The PDK used here is IHP SG13G2 with a modified .lib file: the timing, capacitance and power values were changed, while the .lef, .gds and wire RC files are unchanged. All results below are for the modified .lib, and differ from what the original PDK gives.

## src/rtl/prach_hb2_sched.sv

```systemverilog
// Round-robin scheduler that issues one PRACH sample pair per slot from NUM_CHN channels onto a
// shared HB2 datapath, with a programmable idle gap between issues and frame-sync restart.
module prach_hb2_sched #(
  parameter int unsigned NUM_CHN = 8,
  parameter int unsigned MIN_GAP = 1
) (
  input  logic                    clk,
  input  logic                    rst_n,
  input  logic                    enable,
  input  logic [NUM_CHN-1:0]      chn_mask,
  input  logic                    sync_in,
  input  logic [NUM_CHN-1:0]      req_valid,
  input  logic [NUM_CHN*64-1:0]   req_data,
  output logic [NUM_CHN-1:0]      req_ready,
  output logic [1:0][15:0]        dout_dp1,
  output logic [1:0][15:0]        dout_dp2,
  output logic                    dout_dv,
  output logic [7:0]              dout_chn,
  output logic                    sync_out,
  output logic                    busy
);

  localparam int unsigned PW = (NUM_CHN > 1) ? $clog2(NUM_CHN) : 1;
  // Counter is loaded with MIN_GAP-1 so the gap state lasts exactly MIN_GAP cycles.
  localparam logic [3:0] GapLoad = (MIN_GAP > 0) ? 4'(MIN_GAP - 1) : 4'd0;

  typedef enum logic [1:0] {StIdle, StArb, StGap} state_e;

  state_e          state_q, state_d;
  logic [PW-1:0]   ptr_q, ptr_d;
  logic [3:0]      gap_cnt_q, gap_cnt_d;
  logic            sync_pend_q, sync_pend_d;
  logic [1:0][15:0] dp1_q, dp1_d, dp2_q, dp2_d;
  logic            dv_q, dv_d;
  logic [7:0]      chn_q, chn_d;
  logic            sync_out_q, sync_out_d;

  logic [NUM_CHN-1:0] elig;
  logic [PW-1:0]      sel_idx;
  logic               sel_found;
  logic [PW:0]        cand;
  logic               xfer;
  logic [63:0]        chn_data [NUM_CHN];
  logic [63:0]        sel_data;

  for (genvar c = 0; c < NUM_CHN; c++) begin : g_data
    assign chn_data[c] = req_data[64*c +: 64];
  end

  assign elig = req_valid & chn_mask;

  // Priority search starting at ptr_q, wrapping past the last channel.
  always_comb begin
    sel_found = 1'b0;
    sel_idx   = '0;
    cand      = '0;
    for (int unsigned i = 0; i < NUM_CHN; i++) begin
      cand = {1'b0, ptr_q} + (PW+1)'(i);
      if (cand >= (PW+1)'(NUM_CHN)) begin
        cand = cand - (PW+1)'(NUM_CHN);
      end
      if (!sel_found && elig[cand[PW-1:0]]) begin
        sel_found = 1'b1;
        sel_idx   = cand[PW-1:0];
      end
    end
  end

  assign xfer     = (state_q == StArb) && enable && !sync_in && sel_found;
  assign sel_data = chn_data[sel_idx];

  always_comb begin
    req_ready = '0;
    if (xfer) begin
      req_ready[sel_idx] = 1'b1;
    end
  end

  always_comb begin
    state_d     = state_q;
    ptr_d       = ptr_q;
    gap_cnt_d   = gap_cnt_q;
    sync_pend_d = sync_pend_q;
    dp1_d       = dp1_q;
    dp2_d       = dp2_q;
    chn_d       = chn_q;
    dv_d        = xfer;
    sync_out_d  = xfer && sync_pend_q;

    unique case (state_q)
      StIdle: begin
        if (enable) begin
          state_d = StArb;
        end
      end
      StArb: begin
        if (!enable) begin
          state_d = StIdle;
        end else if (xfer) begin
          ptr_d = (sel_idx == PW'(NUM_CHN - 1)) ? '0 : sel_idx + PW'(1);
          if (MIN_GAP > 0) begin
            state_d   = StGap;
            gap_cnt_d = GapLoad;
          end
        end
      end
      StGap: begin
        if (!enable) begin
          state_d = StIdle;
        end else if (gap_cnt_q == 4'd0) begin
          state_d = StArb;
        end else begin
          gap_cnt_d = gap_cnt_q - 4'd1;
        end
      end
      default: state_d = StIdle;
    endcase

    if (xfer) begin
      dp1_d       = sel_data[31:0];
      dp2_d       = sel_data[63:32];
      chn_d       = {{(8-PW){1'b0}}, sel_idx};
      sync_pend_d = 1'b0;
    end

    // Frame sync overrides everything; grants are already suppressed via xfer.
    if (sync_in) begin
      ptr_d       = '0;
      gap_cnt_d   = '0;
      sync_pend_d = 1'b1;
      state_d     = enable ? StArb : StIdle;
    end
  end

  always_ff @(posedge clk or negedge rst_n) begin
    if (!rst_n) begin
      state_q     <= StIdle;
      ptr_q       <= '0;
      gap_cnt_q   <= '0;
      sync_pend_q <= 1'b0;
      dp1_q       <= '0;
      dp2_q       <= '0;
      dv_q        <= 1'b0;
      chn_q       <= '0;
      sync_out_q  <= 1'b0;
    end else begin
      state_q     <= state_d;
      ptr_q       <= ptr_d;
      gap_cnt_q   <= gap_cnt_d;
      sync_pend_q <= sync_pend_d;
      dp1_q       <= dp1_d;
      dp2_q       <= dp2_d;
      dv_q        <= dv_d;
      chn_q       <= chn_d;
      sync_out_q  <= sync_out_d;
    end
  end

  assign dout_dp1 = dp1_q;
  assign dout_dp2 = dp2_q;
  assign dout_dv  = dv_q;
  assign dout_chn = chn_q;
  assign sync_out = sync_out_q;
  assign busy     = (state_q != StIdle);

endmodule

```

## config.mk

```make
export PLATFORM = ihp-sg13g2
export DESIGN_NAME = prach_hb2_sched
export DESIGN_NICKNAME = d
export VERILOG_FILES = /design/src/rtl/prach_hb2_sched.sv
export SDC_FILE = /design/constraint.sdc
export NUM_CORES = 1
export LEC_CHECK = 0
export BUFFER_PORTS_ARGS = -buffer_cell sg13g2_buf_2
export CAP_MARGIN = 20
export CORE_MARGIN = 25
export CORE_UTILIZATION = 49
export CTS_BUF_LIST = sg13g2_buf_16
export DETAILED_ROUTE_END_ITERATION = 8
export LIB_FILES = /design/modified/sg13g2_stdcell_typ_1p20V_25C.lib
export PLACE_DENSITY = 0.87
export SKIP_LAST_GASP = 1
export SLEW_MARGIN = 20
export SYNTH_ARGS = -nofsm -noshare
export SYNTH_HDL_FRONTEND = slang
export SYNTH_SLANG_ARGS = --single-unit
```

## constraint.sdc

```tcl
create_clock -name clk -period 5.9 [get_ports clk]
set_input_delay 0.59 -clock clk [delete_from_list [all_inputs] [get_ports clk]]
set_output_delay 0.59 -clock clk [all_outputs]
set_load 0.05 [all_outputs]
```

## ihp-sg13g2_excerpts/config.mk

```make
# Excerpt of ihp-sg13g2/config.mk
# A value set with ?= is a default, which the design's own settings replace.
export DONT_USE_CELLS += \
sg13g2_lgcp_1 \
sg13g2_sighold \
sg13g2_slgcp_1 \
sg13g2_dfrbp_2
export IO_PLACER_V ?= Metal2
export IO_PLACER_H ?= Metal3
export CORE_MARGIN ?= 17.5
export PLACE_DENSITY ?= 0.65
export MIN_ROUTING_LAYER    ?= Metal2
export MAX_ROUTING_LAYER    ?= Metal5
```

## ihp-sg13g2_excerpts/tech.lef

```lef
# Excerpt of ihp-sg13g2/lef/sg13g2_tech.lef
LAYER Metal1
  TYPE ROUTING ;
  DIRECTION HORIZONTAL ;
  PITCH 0.42 ;
  WIDTH 0.16 ;
END Metal1
LAYER Metal2
  TYPE ROUTING ;
  DIRECTION VERTICAL ;
  PITCH 0.48 ;
  WIDTH 0.20 ;
END Metal2
LAYER Metal3
  TYPE ROUTING ;
  DIRECTION HORIZONTAL ;
  PITCH 0.42 ;
  WIDTH 0.20 ;
END Metal3
LAYER Metal4
  TYPE ROUTING ;
  DIRECTION VERTICAL ;
  PITCH 0.48 ;
  WIDTH 0.20 ;
END Metal4
LAYER Metal5
  TYPE ROUTING ;
  DIRECTION HORIZONTAL ;
  PITCH 0.42 ;
  WIDTH 0.20 ;
END Metal5
# Excerpt of ihp-sg13g2/lef/sg13g2_stdcell.lef
SITE CoreSite
  CLASS CORE ;
  SIZE 0.48 BY 3.78 ;
END CoreSite
```

## ihp-sg13g2_excerpts/setRC.tcl

```tcl
# Excerpt of ihp-sg13g2/setRC.tcl
# Resistance in kohm and capacitance in pF, per um of wire. Final timing uses extracted values instead.
set_layer_rc -layer Metal2 -resistance 2.53519E-03 -capacitance 1.69121E-04
set_layer_rc -layer Metal3 -resistance 1.54329E-03 -capacitance 1.82832E-04
set_layer_rc -layer Metal4 -resistance 6.31424E-04 -capacitance 1.66454E-04
set_layer_rc -layer Metal5 -resistance 6.84051E-04 -capacitance 8.57431E-05
set_wire_rc -signal -resistance 2.07259E-03 -capacitance 1.73072E-04
set_wire_rc -clock -resistance 2.48603E-03 -capacitance 1.44812E-04
```

## ihp-sg13g2_excerpts/modified/cells.lib

```liberty
/* modified .lib: these are not the original PDK's values */
/* An excerpt, not the whole library; the values are the modified ones that the flow read. Cells:
   for some kinds of gate, the type with the most instances after synthesis of run 1. It also covers
   part of the worst setup path after layout of run 1. Some of that path's arcs have their delay
   table, with only the index points near the path's slews and loads. Where several tables fit an
   arc's edges, the slowest sets its delay; tables that set no delay on this path are left out. The
   other tables are samples, cut to their first index points. Other cells, attributes and tables are
   omitted. */
/* /design/modified/sg13g2_stdcell_typ_1p20V_25C.lib (modified) */
library (sg13g2_stdcell_typ_1p20V_25C) {
  delay_model : table_lookup;
  capacitive_load_unit (1,pf);
  leakage_power_unit : "1pW";
  time_unit : "1ns";
  voltage_unit : "1V";
  input_threshold_pct_fall : 50;
  input_threshold_pct_rise : 50;
  nom_voltage : 1.2;
  output_threshold_pct_fall : 50;
  output_threshold_pct_rise : 50;
  slew_lower_threshold_pct_fall : 20;
  slew_lower_threshold_pct_rise : 20;
  slew_upper_threshold_pct_fall : 80;
  slew_upper_threshold_pct_rise : 80;
  power_lut_template (POWER_7x7ds1) {
    variable_1 : input_transition_time;
    variable_2 : total_output_net_capacitance;
  }
  lu_table_template (TIMING_DELAY_7x7ds1) {
    variable_1 : input_net_transition;
    variable_2 : total_output_net_capacitance;
  }
  power_lut_template (passive_POWER_7x1ds1) {
    variable_1 : input_transition_time;
  }
  cell (sg13g2_a22oi_1) {
    area : 10.8486;
    cell_leakage_power : 70.8212;
    pin (Y) {
      direction : "output";
      function : "!((A1*A2)+(B1*B2))";
      timing () {
        related_pin : "B2";
        timing_sense : negative_unate;
        timing_type : combinational;
        when : "(A1 * !A2)";
        cell_rise (TIMING_DELAY_7x7ds1) {
          index_1 ("0.0186, 0.0966");
          index_2 ("0.001, 0.0234");
          values ( \
            "0.046433, 0.172227", \
            "0.0728824, 0.20582" \
          );
        }
      }
    }
    pin (A1) {
      direction : "input";
      capacitance : 0.00294843;
      rise_capacitance : 0.00292654;
      fall_capacitance : 0.00297032;
    }
    pin (A2) {
      direction : "input";
      capacitance : 0.00294091;
      rise_capacitance : 0.00298971;
      fall_capacitance : 0.00289211;
    }
    pin (B1) {
      direction : "input";
      capacitance : 0.00288598;
      rise_capacitance : 0.0030163;
      fall_capacitance : 0.00275567;
    }
    pin (B2) {
      direction : "input";
      capacitance : 0.00286462;
      rise_capacitance : 0.00292485;
      fall_capacitance : 0.0028044;
    }
  }
  cell (sg13g2_and2_1) {
    area : 9.072;
    cell_leakage_power : 75.6855;
    pin (X) {
      direction : "output";
      function : "(A*B)";
    }
    pin (A) {
      direction : "input";
      capacitance : 0.00239001;
      rise_capacitance : 0.00239171;
      fall_capacitance : 0.0023883;
    }
    pin (B) {
      direction : "input";
      capacitance : 0.00238395;
      rise_capacitance : 0.00243413;
      fall_capacitance : 0.00233378;
    }
  }
  cell (sg13g2_and4_1) {
    area : 14.5152;
    pin (X) {
      direction : "output";
      function : "(A*B*C*D)";
      timing () {
        related_pin : "D";
        timing_sense : positive_unate;
        timing_type : combinational;
        cell_fall (TIMING_DELAY_7x7ds1) {
          index_1 ("0.0186, 0.0966");
          index_2 ("0.001, 0.0234");
          values ( \
            "0.0974116, 0.174498", \
            "0.148902, 0.226623" \
          );
        }
      }
    }
    pin (A) {
      direction : "input";
      capacitance : 0.00222758;
      rise_capacitance : 0.00221502;
      fall_capacitance : 0.00224015;
    }
    pin (B) {
      direction : "input";
      capacitance : 0.00234604;
      rise_capacitance : 0.00237844;
      fall_capacitance : 0.00231363;
    }
    pin (C) {
      direction : "input";
      capacitance : 0.00234172;
      rise_capacitance : 0.00238287;
      fall_capacitance : 0.00230057;
    }
    pin (D) {
      direction : "input";
      capacitance : 0.0023492;
      rise_capacitance : 0.00239923;
      fall_capacitance : 0.00229916;
    }
  }
  cell (sg13g2_buf_1) {
    area : 7.2576;
    cell_leakage_power : 66.1902;
    pin (X) {
      direction : "output";
      function : "A";
      timing () {
        related_pin : "A";
        timing_sense : positive_unate;
        timing_type : combinational;
        cell_rise (TIMING_DELAY_7x7ds1) {
          index_1 ("0.174, 0.3294, 0.6408");
          index_2 ("0.039, 0.0648, 0.108, 0.18");
          values ( \
            "0.160757, 0.214709, 0.304839, 0.45518", \
            "0.184639, 0.238348, 0.328372, 0.478568", \
            "0.219088, 0.272728, 0.362417, 0.512517" \
          );
        }
      }
    }
    pin (A) {
      direction : "input";
      capacitance : 0.00239919;
      rise_capacitance : 0.00243029;
      fall_capacitance : 0.00236809;
    }
  }
  cell (sg13g2_dfrbpq_1) {
    area : 48.9888;
    cell_leakage_power : 255.258;
    pin (Q) {
      direction : "output";
      function : "IQ";
      timing () {
        related_pin : "CLK";
        timing_sense : non_unate;
        timing_type : rising_edge;
        cell_rise (TIMING_DELAY_7x7ds1) {
          index_1 ("0.0186, 0.0966");
          index_2 ("0.0234, 0.039, 0.0648");
          values ( \
            "0.250358, 0.299305, 0.380518", \
            "0.293463, 0.342541, 0.42335" \
          );
        }
      }
    }
    pin (CLK) {
      direction : "input";
      capacitance : 0.00265889;
      rise_capacitance : 0.00285058;
      fall_capacitance : 0.00243526;
      internal_power () {
        rise_power (passive_POWER_7x1ds1) {
          index_1 ("0.0186, 0.0966, 0.174");
          values ( \
            "0.0104945, 0.0101275, 0.0101526" \
          );
        }
      }
    }
    pin (D) {
      direction : "input";
      capacitance : 0.00136284;
      rise_capacitance : 0.00135315;
      fall_capacitance : 0.00137253;
    }
    pin (RESET_B) {
      direction : "input";
      capacitance : 0.00488319;
      rise_capacitance : 0.00489273;
      fall_capacitance : 0.00487524;
    }
    ff (IQ,IQN) {
      clear : "RESET_B'";
      clocked_on : "CLK";
      next_state : "D";
    }
  }
  cell (sg13g2_inv_1) {
    area : 5.4432;
    cell_leakage_power : 55.4428;
    pin (Y) {
      direction : "output";
      function : "!(A)";
      timing () {
        related_pin : "A";
        timing_sense : negative_unate;
        timing_type : combinational;
        cell_rise (TIMING_DELAY_7x7ds1) {
          index_1 ("0.174, 0.3294");
          index_2 ("0.039, 0.0648");
          values ( \
            "0.154203, 0.208746", \
            "0.201782, 0.26521" \
          );
        }
      }
    }
    pin (A) {
      direction : "input";
      capacitance : 0.00306817;
      rise_capacitance : 0.00312354;
      fall_capacitance : 0.00301281;
    }
  }
  cell (sg13g2_mux4_1) {
    area : 38.1024;
    cell_leakage_power : 251.087;
    pin (X) {
      direction : "output";
      function : "(A0*(!S0*!S1))+(A1*(S0*!S1))+(A2*(!S0*S1))+(A3*(S0*S1))";
      timing () {
        related_pin : "A2";
        timing_sense : positive_unate;
        timing_type : combinational;
        cell_fall (TIMING_DELAY_7x7ds1) {
          index_1 ("0.0186, 0.0966");
          index_2 ("0.001, 0.0234");
          values ( \
            "0.139305, 0.205765", \
            "0.1655, 0.231969" \
          );
        }
      }
      internal_power () {
        related_pin : "S1";
        rise_power (POWER_7x7ds1) {
          index_1 ("0.0186, 0.0966, 0.174");
          index_2 ("0.001, 0.0234, 0.039");
          values ( \
            "0.00669282, 0.0069621, 0.00700323", \
            "0.00695688, 0.00728304, 0.00730446", \
            "0.00720164, 0.00744833, 0.00751313" \
          );
        }
      }
    }
    pin (A0) {
      direction : "input";
      capacitance : 0.00361712;
      rise_capacitance : 0.00367364;
      fall_capacitance : 0.0035606;
    }
    pin (A1) {
      direction : "input";
      capacitance : 0.00358766;
      rise_capacitance : 0.00364072;
      fall_capacitance : 0.00353462;
    }
    pin (A2) {
      direction : "input";
      capacitance : 0.00361537;
      rise_capacitance : 0.00366964;
      fall_capacitance : 0.00356109;
    }
    pin (A3) {
      direction : "input";
      capacitance : 0.00369565;
      rise_capacitance : 0.00374841;
      fall_capacitance : 0.00364289;
    }
    pin (S0) {
      direction : "input";
      capacitance : 0.0107234;
      rise_capacitance : 0.0127799;
      fall_capacitance : 0.00866697;
    }
    pin (S1) {
      direction : "input";
      capacitance : 0.00652346;
      rise_capacitance : 0.00659529;
      fall_capacitance : 0.00645164;
    }
  }
  cell (sg13g2_nand2_1) {
    area : 7.2576;
    cell_leakage_power : 38.9979;
    pin (Y) {
      direction : "output";
      function : "!(A*B)";
    }
    pin (A) {
      direction : "input";
      capacitance : 0.0040403;
      rise_capacitance : 0.0040987;
      fall_capacitance : 0.00398191;
    }
    pin (B) {
      direction : "input";
      capacitance : 0.00416937;
      rise_capacitance : 0.00433444;
      fall_capacitance : 0.00400428;
    }
  }
  cell (sg13g2_nand3_1) {
    area : 9.072;
    pin (Y) {
      direction : "output";
      function : "!(A*B*C)";
      timing () {
        related_pin : "C";
        timing_sense : negative_unate;
        timing_type : combinational;
        cell_fall (TIMING_DELAY_7x7ds1) {
          index_1 ("0.174, 0.3294, 0.6408");
          index_2 ("0.001, 0.0234, 0.039");
          values ( \
            "0.109878, 0.275201, 0.379326", \
            "0.135574, 0.324972, 0.435095", \
            "0.169102, 0.407407, 0.530672" \
          );
        }
      }
    }
    pin (A) {
      direction : "input";
      capacitance : 0.00403168;
      rise_capacitance : 0.00408204;
      fall_capacitance : 0.00398132;
    }
    pin (B) {
      direction : "input";
      capacitance : 0.00421329;
      rise_capacitance : 0.00436087;
      fall_capacitance : 0.0040657;
    }
    pin (C) {
      direction : "input";
      capacitance : 0.00417084;
      rise_capacitance : 0.00434035;
      fall_capacitance : 0.00400133;
    }
  }
  cell (sg13g2_nor2_1) {
    area : 7.2576;
    cell_leakage_power : 39.8033;
    pin (Y) {
      direction : "output";
      function : "!(A+B)";
      timing () {
        related_pin : "A";
        timing_sense : negative_unate;
        timing_type : combinational;
        cell_rise (TIMING_DELAY_7x7ds1) {
          index_1 ("0.0186, 0.0966, 0.174");
          index_2 ("0.001, 0.0234");
          values ( \
            "0.0427869, 0.176375", \
            "0.0669228, 0.208121", \
            "0.0800374, 0.23582" \
          );
        }
      }
    }
    pin (A) {
      direction : "input";
      capacitance : 0.00294946;
      rise_capacitance : 0.00292181;
      fall_capacitance : 0.0029771;
    }
    pin (B) {
      direction : "input";
      capacitance : 0.00283149;
      rise_capacitance : 0.00290299;
      fall_capacitance : 0.00275998;
    }
  }
  cell (sg13g2_o21ai_1) {
    area : 9.072;
    cell_leakage_power : 59.5208;
    pin (Y) {
      direction : "output";
      function : "!((A1+A2)*B1)";
      timing () {
        related_pin : "B1";
        timing_sense : negative_unate;
        timing_type : combinational;
        when : "(!A1 * A2)";
        cell_fall (TIMING_DELAY_7x7ds1) {
          index_1 ("0.0186, 0.0966, 0.174");
          index_2 ("0.001, 0.0234");
          values ( \
            "0.0320591, 0.131692", \
            "0.0538846, 0.17315", \
            "0.0654743, 0.208591" \
          );
        }
      }
      internal_power () {
        related_pin : "B1";
        rise_power (POWER_7x7ds1) {
          index_1 ("0.0186, 0.0966, 0.174");
          index_2 ("0.001, 0.0234");
          values ( \
            "0.00158805, 0.00206962", \
            "0.00144423, 0.0018483", \
            "0.00158327, 0.00171265" \
          );
        }
      }
    }
    pin (A1) {
      direction : "input";
      capacitance : 0.00350641;
      rise_capacitance : 0.00360275;
      fall_capacitance : 0.00341008;
    }
    pin (A2) {
      direction : "input";
      capacitance : 0.00347422;
      rise_capacitance : 0.00366864;
      fall_capacitance : 0.00327981;
    }
    pin (B1) {
      direction : "input";
      capacitance : 0.00333802;
      rise_capacitance : 0.0034316;
      fall_capacitance : 0.00324443;
    }
  }
  cell (sg13g2_or4_1) {
    area : 14.5152;
    cell_leakage_power : 55.849;
    pin (X) {
      direction : "output";
      function : "(A+B+C+D)";
      timing () {
        related_pin : "A";
        timing_sense : positive_unate;
        timing_type : combinational;
        cell_rise (TIMING_DELAY_7x7ds1) {
          index_1 ("0.0186, 0.0966");
          index_2 ("0.001, 0.0234, 0.039");
          values ( \
            "0.063497, 0.12896, 0.170493", \
            "0.103992, 0.169311, 0.210859" \
          );
        }
      }
    }
    pin (A) {
      direction : "input";
      capacitance : 0.00362299;
      rise_capacitance : 0.00364143;
      fall_capacitance : 0.00360455;
    }
    pin (B) {
      direction : "input";
      capacitance : 0.00349601;
      rise_capacitance : 0.00354515;
      fall_capacitance : 0.00344688;
    }
    pin (C) {
      direction : "input";
      capacitance : 0.00345015;
      rise_capacitance : 0.00352152;
      fall_capacitance : 0.00337879;
    }
    pin (D) {
      direction : "input";
      capacitance : 0.00333521;
      rise_capacitance : 0.0034812;
      fall_capacitance : 0.00318921;
    }
  }
  cell (sg13g2_tielo) {
    area : 7.2576;
    cell_leakage_power : 38.1797;
    pin (L_LO) {
      direction : "output";
      function : "0";
    }
  }
  cell (sg13g2_xnor2_1) {
    area : 14.5152;
    cell_leakage_power : 144.128;
    pin (Y) {
      direction : "output";
      function : "!(A^B)";
      timing () {
        related_pin : "A";
        timing_sense : non_unate;
        timing_type : combinational;
        cell_rise (TIMING_DELAY_7x7ds1) {
          index_1 ("0.0186, 0.0966, 0.174");
          index_2 ("0.001, 0.0234, 0.039");
          values ( \
            "0.0625555, 0.214377, 0.317799", \
            "0.0942285, 0.25137, 0.355211", \
            "0.113904, 0.283322, 0.388059" \
          );
        }
      }
    }
    pin (A) {
      direction : "input";
      capacitance : 0.00770185;
      rise_capacitance : 0.00774732;
      fall_capacitance : 0.00765638;
    }
    pin (B) {
      direction : "input";
      capacitance : 0.00697098;
      rise_capacitance : 0.00700017;
      fall_capacitance : 0.0069418;
    }
  }
}
```

The following results are with the modified .lib, not the original.
---- Cells and area after synthesis of run 1, for the excerpt's cell types ----
cells by type
  library cell      count  area of all instances (um2)
  mux4_1            114    4343.7
  o21ai_1           81     734.8
  nand2_1           80     580.6
  dfrbpq_1          79     3870.1
  a22oi_1           59     640.1
  inv_1             57     310.3
  nand3_1           32     290.3
  buf_1             31     225.0
  nor2_1            20     145.2
  and2_1            14     127.0
  xnor2_1           5      72.6
  or4_1             3      43.5
  and4_1            2      29.0
  tielo             1      7.3
  other types (21)  252    2913.9
  total             830    14333.3

---- Worst setup path after layout of run 1, arc by arc ----
Extracted parasitics: loads include the wires, and delays are computed at the effective capacitance, not at the whole load.
start of the path
  kind .................................... reg2reg
  clock arrival at the launching flip-flop .. 0.1511 ns
arcs
  library cell  timing arc  edges       wire delay to the input (ns)  input transition (ns)  load capacitance (pF)  cell delay (ns)  output arrival (ns)
  dfrbpq_1      CLK->Q      rise->rise  0.0000                        0.0173                 0.0505                 0.3340           0.4852
  buf_1         A->X        rise->rise  0.0015                        0.2365                 0.0590                 0.2113           0.6980
  nand3_1       C->Y        rise->fall  0.0015                        0.1836                 0.0134                 0.2039           0.9033
  and2_1        B->X        fall->fall  0.0002                        0.1539                 0.0176                 0.2039           1.1075
  mux4_1        A2->X       fall->fall  0.0002                        0.0857                 0.0076                 0.1813           1.2890
  and4_1        D->X        fall->fall  0.0001                        0.0423                 0.0072                 0.1346           1.4237
  a22oi_1       B2->Y       fall->rise  0.0001                        0.0459                 0.0170                 0.1472           1.5709
  a22oi_1       A1->Y       rise->fall  0.0001                        0.1666                 0.0398                 0.2712           1.8422
  inv_1         A->Y        fall->rise  0.0007                        0.2397                 0.0608                 0.2230           2.0660
  buf_1         A->X        rise->rise  0.0007                        0.2003                 0.0858                 0.2619           2.3286
  buf_1         A->X        rise->rise  0.0012                        0.2642                 0.0765                 0.2519           2.5816
  buf_1         A->X        rise->rise  0.0018                        0.2364                 0.0638                 0.2217           2.8051
  buf_1         A->X        rise->rise  0.0006                        0.1980                 0.1081                 0.3075           3.1132
  mux4_1        S0->X       rise->fall  0.0015                        0.3312                 0.0042                 0.2531           3.3678
  a22oi_1       A2->Y       fall->rise  0.0000                        0.0387                 0.0076                 0.1026           3.4703
  o21ai_1       B1->Y       rise->fall  0.0001                        0.0970                 0.0050                 0.0752           3.5456
end of the path
  arrival ................................. 3.5457 ns
  required time ........................... 5.9128 ns
  slack ................................... 2.3672 ns

The following results are with the modified .lib, not the original.
==> summary.md, run 1 <==
| Metric | Value |
|---|---|
| Outcome | `finished with violations` |
| Failing checks | `max-fanout violations` |
| Metal4 WL post-DR | `4070 um` |
| Max-fanout violation count | `1` |
| Layout Nets | `about 2000` |
| Place WS | `2.36 ns` |
| CTS max path bufs | `2` |
| Vias | `10222` |
| H-tree levels | `4` |
| Syn_area_per_cell | `between 15 and 20 sq um` |
| Seq cells post-synth | `79` |
| Final worst slack | `2.37 ns` |
| WL/cell | `43.3 um` |
| Hold Path Class | `flop to flop` |
| Initial DRC count | `870` |
| Hold Buf Count CTS | `0` |
| Placed inst area | `~20000 sq um` |
| Post-DRT Antenna Nets | `0` |
| Routability Congestion | `0.719` |
| Clock sink total | `79` |
| Slew margin rel. | `82.5%` |
| Synth Instances | `830` |
| Die Ht | `221 um` |
| Crit. End Element | `flop` |
| Root buffer cell | `buf_16` |
| CP delay by family, top | `buffers and inverters` |
| Crit Path Class | `flop to flop` |
| Final Hold Vio Count | `0` |
| Worst IR Drop VDD | `2390 uV` |
| Metal2 WL | `30400 um` |
| Port bufs | `609` |
| Area grow syn2layout | `43.3%` |
| DRT Pass-1 Iters | `4` |
| Die area | `48900 sq um` |
| Post-synth cell types | `35` |
| Final Cycle Share | `59.9%` |
| First-pass GRT wire length | `86200 um` |
| Most frequent cells in the layout | `buf_2, buf_1, mux4_1, o21ai_1, nand2_1` |
| Vias in the first global route | `9805` |
| Global-route usage over all layers | `16.5%` |
| Dpl cells | `1480` |
| DR WL Metal3 | `around 30000 um` |
| Latest clock arrival within the worst-skew pair | `0.16 ns` |
| Placeable Area | `around 28000 sq um` |
| TritonCTS Buffers | `17` |
| Worst path bufs/invs | `6` |
| Post-CTS Repair Setup Buffers | `0` |
| N_taps | `0` |
| Post-synthesis mux area share | `32.2%` |
| TNS Setup | `0 ns` |
| Ys Warns | `1` |
| Post-synthesis xor/xnor area fraction | `0.506%` |
| Via density | `6.82` |
| Lkg Pwr | `404 nW` |
| Ratio of cells with drive above 1 in the final layout | `42.2%` |
| Mapped cell area | `14300 sq um` |
| Initial antenna violation count | `0` |
| Commonest non-fill, non-tap cell in the layout | `buf_2` |
| Max-Cap Viols | `0` |
| Critical-path maximum fanout | `8` |
| CP arrival | `3.55 ns` |
| Top Ports | `615` |
| CTS tree | `built` |
| Initial Utilization | `50.6%` |
| Util after Layout | `72.5%` |
| Worst path slowest cell | `dfrbpq_1` |
| Worst EP required | `around 6 ns` |
| Skew final | `just under 0.007 ns` |
| Grt total ovfl | `0` |
| DPL Wire Length | `58200 um` |
| Die W | `221 um` |
| Final std cells w/o fill | `1498` |
| Largest family of logic cells by synthesized area | `multiplexers` |
| Pin count of the biggest net entering global routing | `17` |
| PwrDens | `about 230 nW/um^2` |
| Ordered list of cells on the worst path | `buf_1 > nand3_1 > and2_1 > mux4_1 > and4_1 > a22oi_1 > a22oi_1 > inv_1 > buf_1 > buf_1 > buf_1 > buf_1 > mux4_1 > a22oi_1 > o21ai_1` |
| Remaining DRCs | `0` |
| # rows | `44` |
| CP dominant cell by count | `buf_1` |
| Slowest stage delay, CP | `roughly 0.33 ns` |
| Max Clk Rate | `283 MHz` |
| Slew @ Worst Pin | `approximately 0.44 ns` |
| Clock slew at reported path FFs | `0.02 ns` |
| Sequential-to-total area share from yosys stat | `27.0%` |
| # resized after CTS | `0` |
| Post-synthesis simple-gate area fraction | `17.2%` |
| # setup viols final | `0` |
| Diode count | `0` |
| Slew Viols, Final | `0` |
| Min Tclk post-route | `3.53 ns` |
| Complex-gate fraction of the synthesized area | `roughly 13%` |
| RSZ-0062 raised after global routing | `no` |
| Startpoint Class | `flop` |
| Post-route cell area | `just over 20000 sq um` |
| Post-Route WL | `64900 um` |
[registers in the layout, summed over array words and instances (netlist names)]
name,cells
sync_pend_q,1
dout_dp1,32
sync_out,1
dout_dv,1
state_q,2
ptr_q,3
dout_chn,3
dout_dp2,32
gap_cnt_q,4
[final cells by class]
class | count | area (sq um)
clock inverter | 1 | 5.44
multi-input combinational | 600 | 9090
sequential | 79 | 3870
clock buffer | 17 | 771
tie | 5 | 36.3
inverter | 59 | 325
fill | 1271 | 7790
timing repair buffer | 737 | 6450
[tightest hold or removal path, stage by stage (launching register included)]
cell,delay [ns]
dfrbpq_1,0.20
inv_1,0.03
a21oi_1,0.04
[where the power goes]
group	internal, mW	switching [mW]
sequential	0.980	0.0807
clock	0.513	0.184
combinational	1.34	1.58
[metrics by stage]
stage               power (mW)  hold WS, ns
floorplan                 3.32        0.284
global placement          3.89        0.296
detailed placement        3.94        0.302
CTS                       4.64        0.309
global route              4.84        0.326
finish                    4.68        0.307
[cell usage after synthesis]
master    number  area [sq um]
and4_1         2          29.0
nand3b_1      16           203
a22oi_1       59           640
nor2_2         1          10.9
nor2b_1        6          54.4
nand3_1       32           290
nand2b_1      41           372
nor3_2         1          16.3
buf_1         31           225
buf_8          9           212
dfrbpq_1      79          3870
or3_1          2          25.4
a221oi_1       5          72.6
nor4_1         1          10.9
tielo          1          7.26
inv_2          2          14.5
nand2_2        1          10.9
mux2_1        15           272
or2_1          1          9.07
buf_2         24           218
buf_4         27           392
o21ai_1       81           735
nor3_1        19           172
and2_1        14           127
nor4_2         1          21.8
a21oi_1       39           354
nand4_1       27           294
nand2_1       80           581
and3_1         4          50.8
nor2_1        20           145
inv_1         57           310
xnor2_1        5          72.6
or4_1          3          43.5
a21o_1        10           127
mux4_1       114          4340
[final timing paths]
check                            start      endpoint  slack (ns)  cells after the start
max in group asynchronous        rst_n  dout_dp1[18]        4.52                      5
setup / recovery              ptr_q[0]  dout_dp1[21]        2.37                     15
hold reg to reg            dout_chn[2]   dout_chn[2]        0.31                      2
hold / removal             dout_chn[2]   dout_chn[2]        0.31                      2
min in group asynchronous        rst_n  dout_dp2[18]        0.66                      1
setup reg to reg              ptr_q[0]  dout_dp1[21]        2.37                     15
[layer usage]
layer,GRT usage [%],part of all wire [%],up-vias
Metal1,-,-,4651
Metal2,39.0,47,4932
Metal3,27.4,47,621
Metal4,1.04,6.3,18
Metal5,0,0.13,-
[cell families (layout without fill, tap and decap cells)]
logic type             Yosys count  in the layout
AND/OR/NAND/NOR                272            272
AO/OA/AOI/OAI                  194            194
buffers and inverters          150            814
multiplexers                   129            129
flip-flops                      79             79
XOR/XNOR                         5              5
other                            1              5
(Power assumes the default switching activity.)
==> run 2: changes to the inputs <==
- CORE_UTILIZATION: 49 -> 45
- PLACE_DENSITY: 0.87 -> 0.81
- clock period: 5.9 -> 3.5 ns (I/O delays scaled with it)
The following results are with the modified .lib, not the original.
==> run 2 against run 1 <==
The run still ends with max-fanout violations unresolved. Sequential share of layout area is essentially flat. Critical path depth shrank 1. Critical endpoint is now dout_dp1[1]. Clock skew shrank 0.0026 ns. Die area grew 6.8%. Clock power grew 66%.
==> summary.md, run 2 (same netlist as run 1, synthesis figures left out) <==
| Metric | Value |
|---|---|
| Routability Congestion | `0.676` |
| Slew Viols, Final | `0` |
| Layout Nets | `2032` |
| Port bufs | `609` |
| Vias | `9951` |
| Outcome | `finished with violations` |
| Hold Buf Count CTS | `0` |
| R2r setup slk | `0.50 ns` |
| Skew final | `0.00424 ns` |
| DPL Wire Length | `between 50000 and 60000 um` |
| RSZ-0062 raised after global routing | `no` |
| Crit. End Element | `flop` |
| Commonest non-fill, non-tap cell in the layout | `buf_2` |
| Crit Path Class | `flop to flop` |
| Initial antenna violation count | `0` |
| Placeable Area | `30900 sq um` |
| Metal4 WL post-DR | `4370 um` |
| Switching share of power | `just under 40%` |
| Failing checks | `max-fanout violations` |
| Global-route usage over all layers | `about 16%` |
| Diode count | `0` |
| Grt total ovfl | `0` |
| Critical-path maximum fanout | `8` |
| Clock sink total | `79` |
| WL/cell | `42.7 um` |
| Vias in the first global route | `slightly above 10000` |
| Root buffer cell | `buf_16` |
| Min Tclk post-route | `3.00 ns` |
| Hold Path Class | `flop to flop` |
| Post-Route WL | `64000 um` |
| Clock slew at reported path FFs | `0.02 ns` |
| Max-Cap Viols | `0` |
| CTS max path bufs | `2` |
| Area grow syn2layout | `43.5%` |
| Ratio of cells with drive above 1 in the final layout | `42.5%` |
| Most frequent cells in the layout | `buf_2, buf_1, mux4_1, o21ai_1, nand2_1` |
| N_taps | `0` |
| First-pass GRT wire length | `roughly 86000 um` |
| DRT Pass-1 Iters | `5` |
| Pin count of the biggest net entering global routing | `17` |
| R2R Path End | `dout_dp1[1]` |
| NetSw | `3.06 mW` |
| CP dominant cell by count | `buf_1` |
| TNS Setup | `0 ns` |
| Hold Crit Depth | `1` |
| Max-fanout violation count | `1` |
| Worst EP required | `3.52 ns` |
| Max Clk Rate | `334 MHz` |
| Part of the power in registers | `23.0%` |
| CP endpoint | `dout_dp1[1]` |
| Post-DRT Antenna Nets | `0` |
| Util after Layout | `about 67%` |
| P_int | `4.79 mW` |
| Initial DRC count | `809` |
| Remaining DRCs | `0` |
| Ordered list of cells on the worst path | `buf_1 > nor2_2 > xnor2_1 > mux4_1 > nor4_2 > o21ai_1 > a22oi_1 > buf_1 > buf_1 > buf_1 > buf_1 > mux4_1 > a22oi_1 > o21ai_1` |
| Slew margin rel. | `84.7%` |
| Comb pwr share | `62.3%` |
| # resized after CTS | `0` |
| Die W | `~230 um` |
| Slew @ Worst Pin | `roughly 0.38 ns` |
| Via density | `6.64` |
| Startpoint Class | `flop` |
| Slowest stage delay, CP | `about 0.34 ns` |
| Worst IR Drop VDD | `6170 uV` |
| # rows | `46` |
| Metal2 WL | `30800 um` |
| FF-to-FF Start | `ptr_q[0]` |
| Latest clock arrival within the worst-skew pair | `0.16 ns` |
| Worst path slowest cell | `buf_1` |
| # setup viols final | `0` |
| Final Cycle Share | `85.6%` |
| Post-CTS Repair Setup Buffers | `0` |
| Die Ht | `228 um` |
| PwrDens | `382 nW/um^2` |
| Dpl cells | `1481` |
| Initial Utilization | `between 40% and 50%` |
| H-tree levels | `4` |
| Top Ports | `615` |
| DR WL Metal3 | `28700 um` |
| TritonCTS Buffers | `17` |
| CP arrival | `3.01 ns` |
| CTS tree | `built` |
| Final Hold Vio Count | `0` |
| CP startpoint | `ptr_q[0]` |
| Lkg Pwr | `between 500 and 600 nW` |
| Reg2reg path depth | `14` |
| Final std cells w/o fill | `~1500` |
| Clock power frac | `14.8%` |
| Die area | `52200 sq um` |
-- run 2: cell count changes in the layout (fill, tap and decap cells not counted) --
cell and delta:
buf_1 -4, buf_2 +5
-- run 2: layer usage --
metal	track usage, %	part of all wire, %
Metal2	37.0	48
Metal3	25.3	45
Metal4	1.48	6.8
Metal5	0	0.17
-- run 2: per-stage QoR --
stage | worst slack (ns) | hold WS, ns | cell area (sq um) | power [mW]
final | 0.504 | 0.300 | 20600 | 7.86
after floorplan | 1.10 | 0.284 | 14400 | 5.60
after CTS | 0.534 | 0.305 | 20600 | 7.84
after detailed placement | 0.600 | 0.298 | 19800 | 6.65
after global placement | 0.713 | 0.300 | 19800 | 6.59
after global routing | 0.321 | 0.313 | 20600 | 8.17
-- run 2: worst max-delay path, delay by kind of cell (launching register included) --
kind | cells | cell delay (ns)
AO/OA/AOI/OAI | 4 | 0.39
XOR/XNOR | 1 | 0.24
buffers and inverters | 5 | 1.06
flip-flops | 1 | 0.29
multiplexers | 2 | 0.56
AND/OR/NAND/NOR | 2 | 0.31
-- run 2: area by class of cell --
type / count / area, sq um
Clock buffer: 17 / 771
Clock inverter: 1 / 5.44
Fill cell: 1513 / 10300
Inverter: 59 / 325
Multi-Input combinational cell: 600 / 9090
Sequential cell: 79 / 3870
Tie cell: 5 / 36.3
Timing Repair Buffer: 738 / 6470
-- run 2: how the worst min path moves through the flow --
stage                 start            to  slack [ns]
4_1_cts        gap_cnt_q[3]  gap_cnt_q[3]        0.30
5_1_grt        gap_cnt_q[3]  gap_cnt_q[3]        0.31
3_3_place_gp   gap_cnt_q[3]  gap_cnt_q[3]        0.30
2_1_floorplan  gap_cnt_q[3]  gap_cnt_q[3]        0.28
3_5_place_dp   gap_cnt_q[3]  gap_cnt_q[3]        0.30
6_report       gap_cnt_q[3]  gap_cnt_q[3]        0.30
-- run 2: power groups by stage --
stage	logic, mW	clock network (mW)	registers (mW)
3_3_place_gp	4.79	0	1.80
6_report	4.89	1.16	1.81
5_1_grt	5.14	1.21	1.83
3_5_place_dp	4.85	0	1.81
4_1_cts	4.86	1.17	1.81
2_1_floorplan	3.24	0	2.36
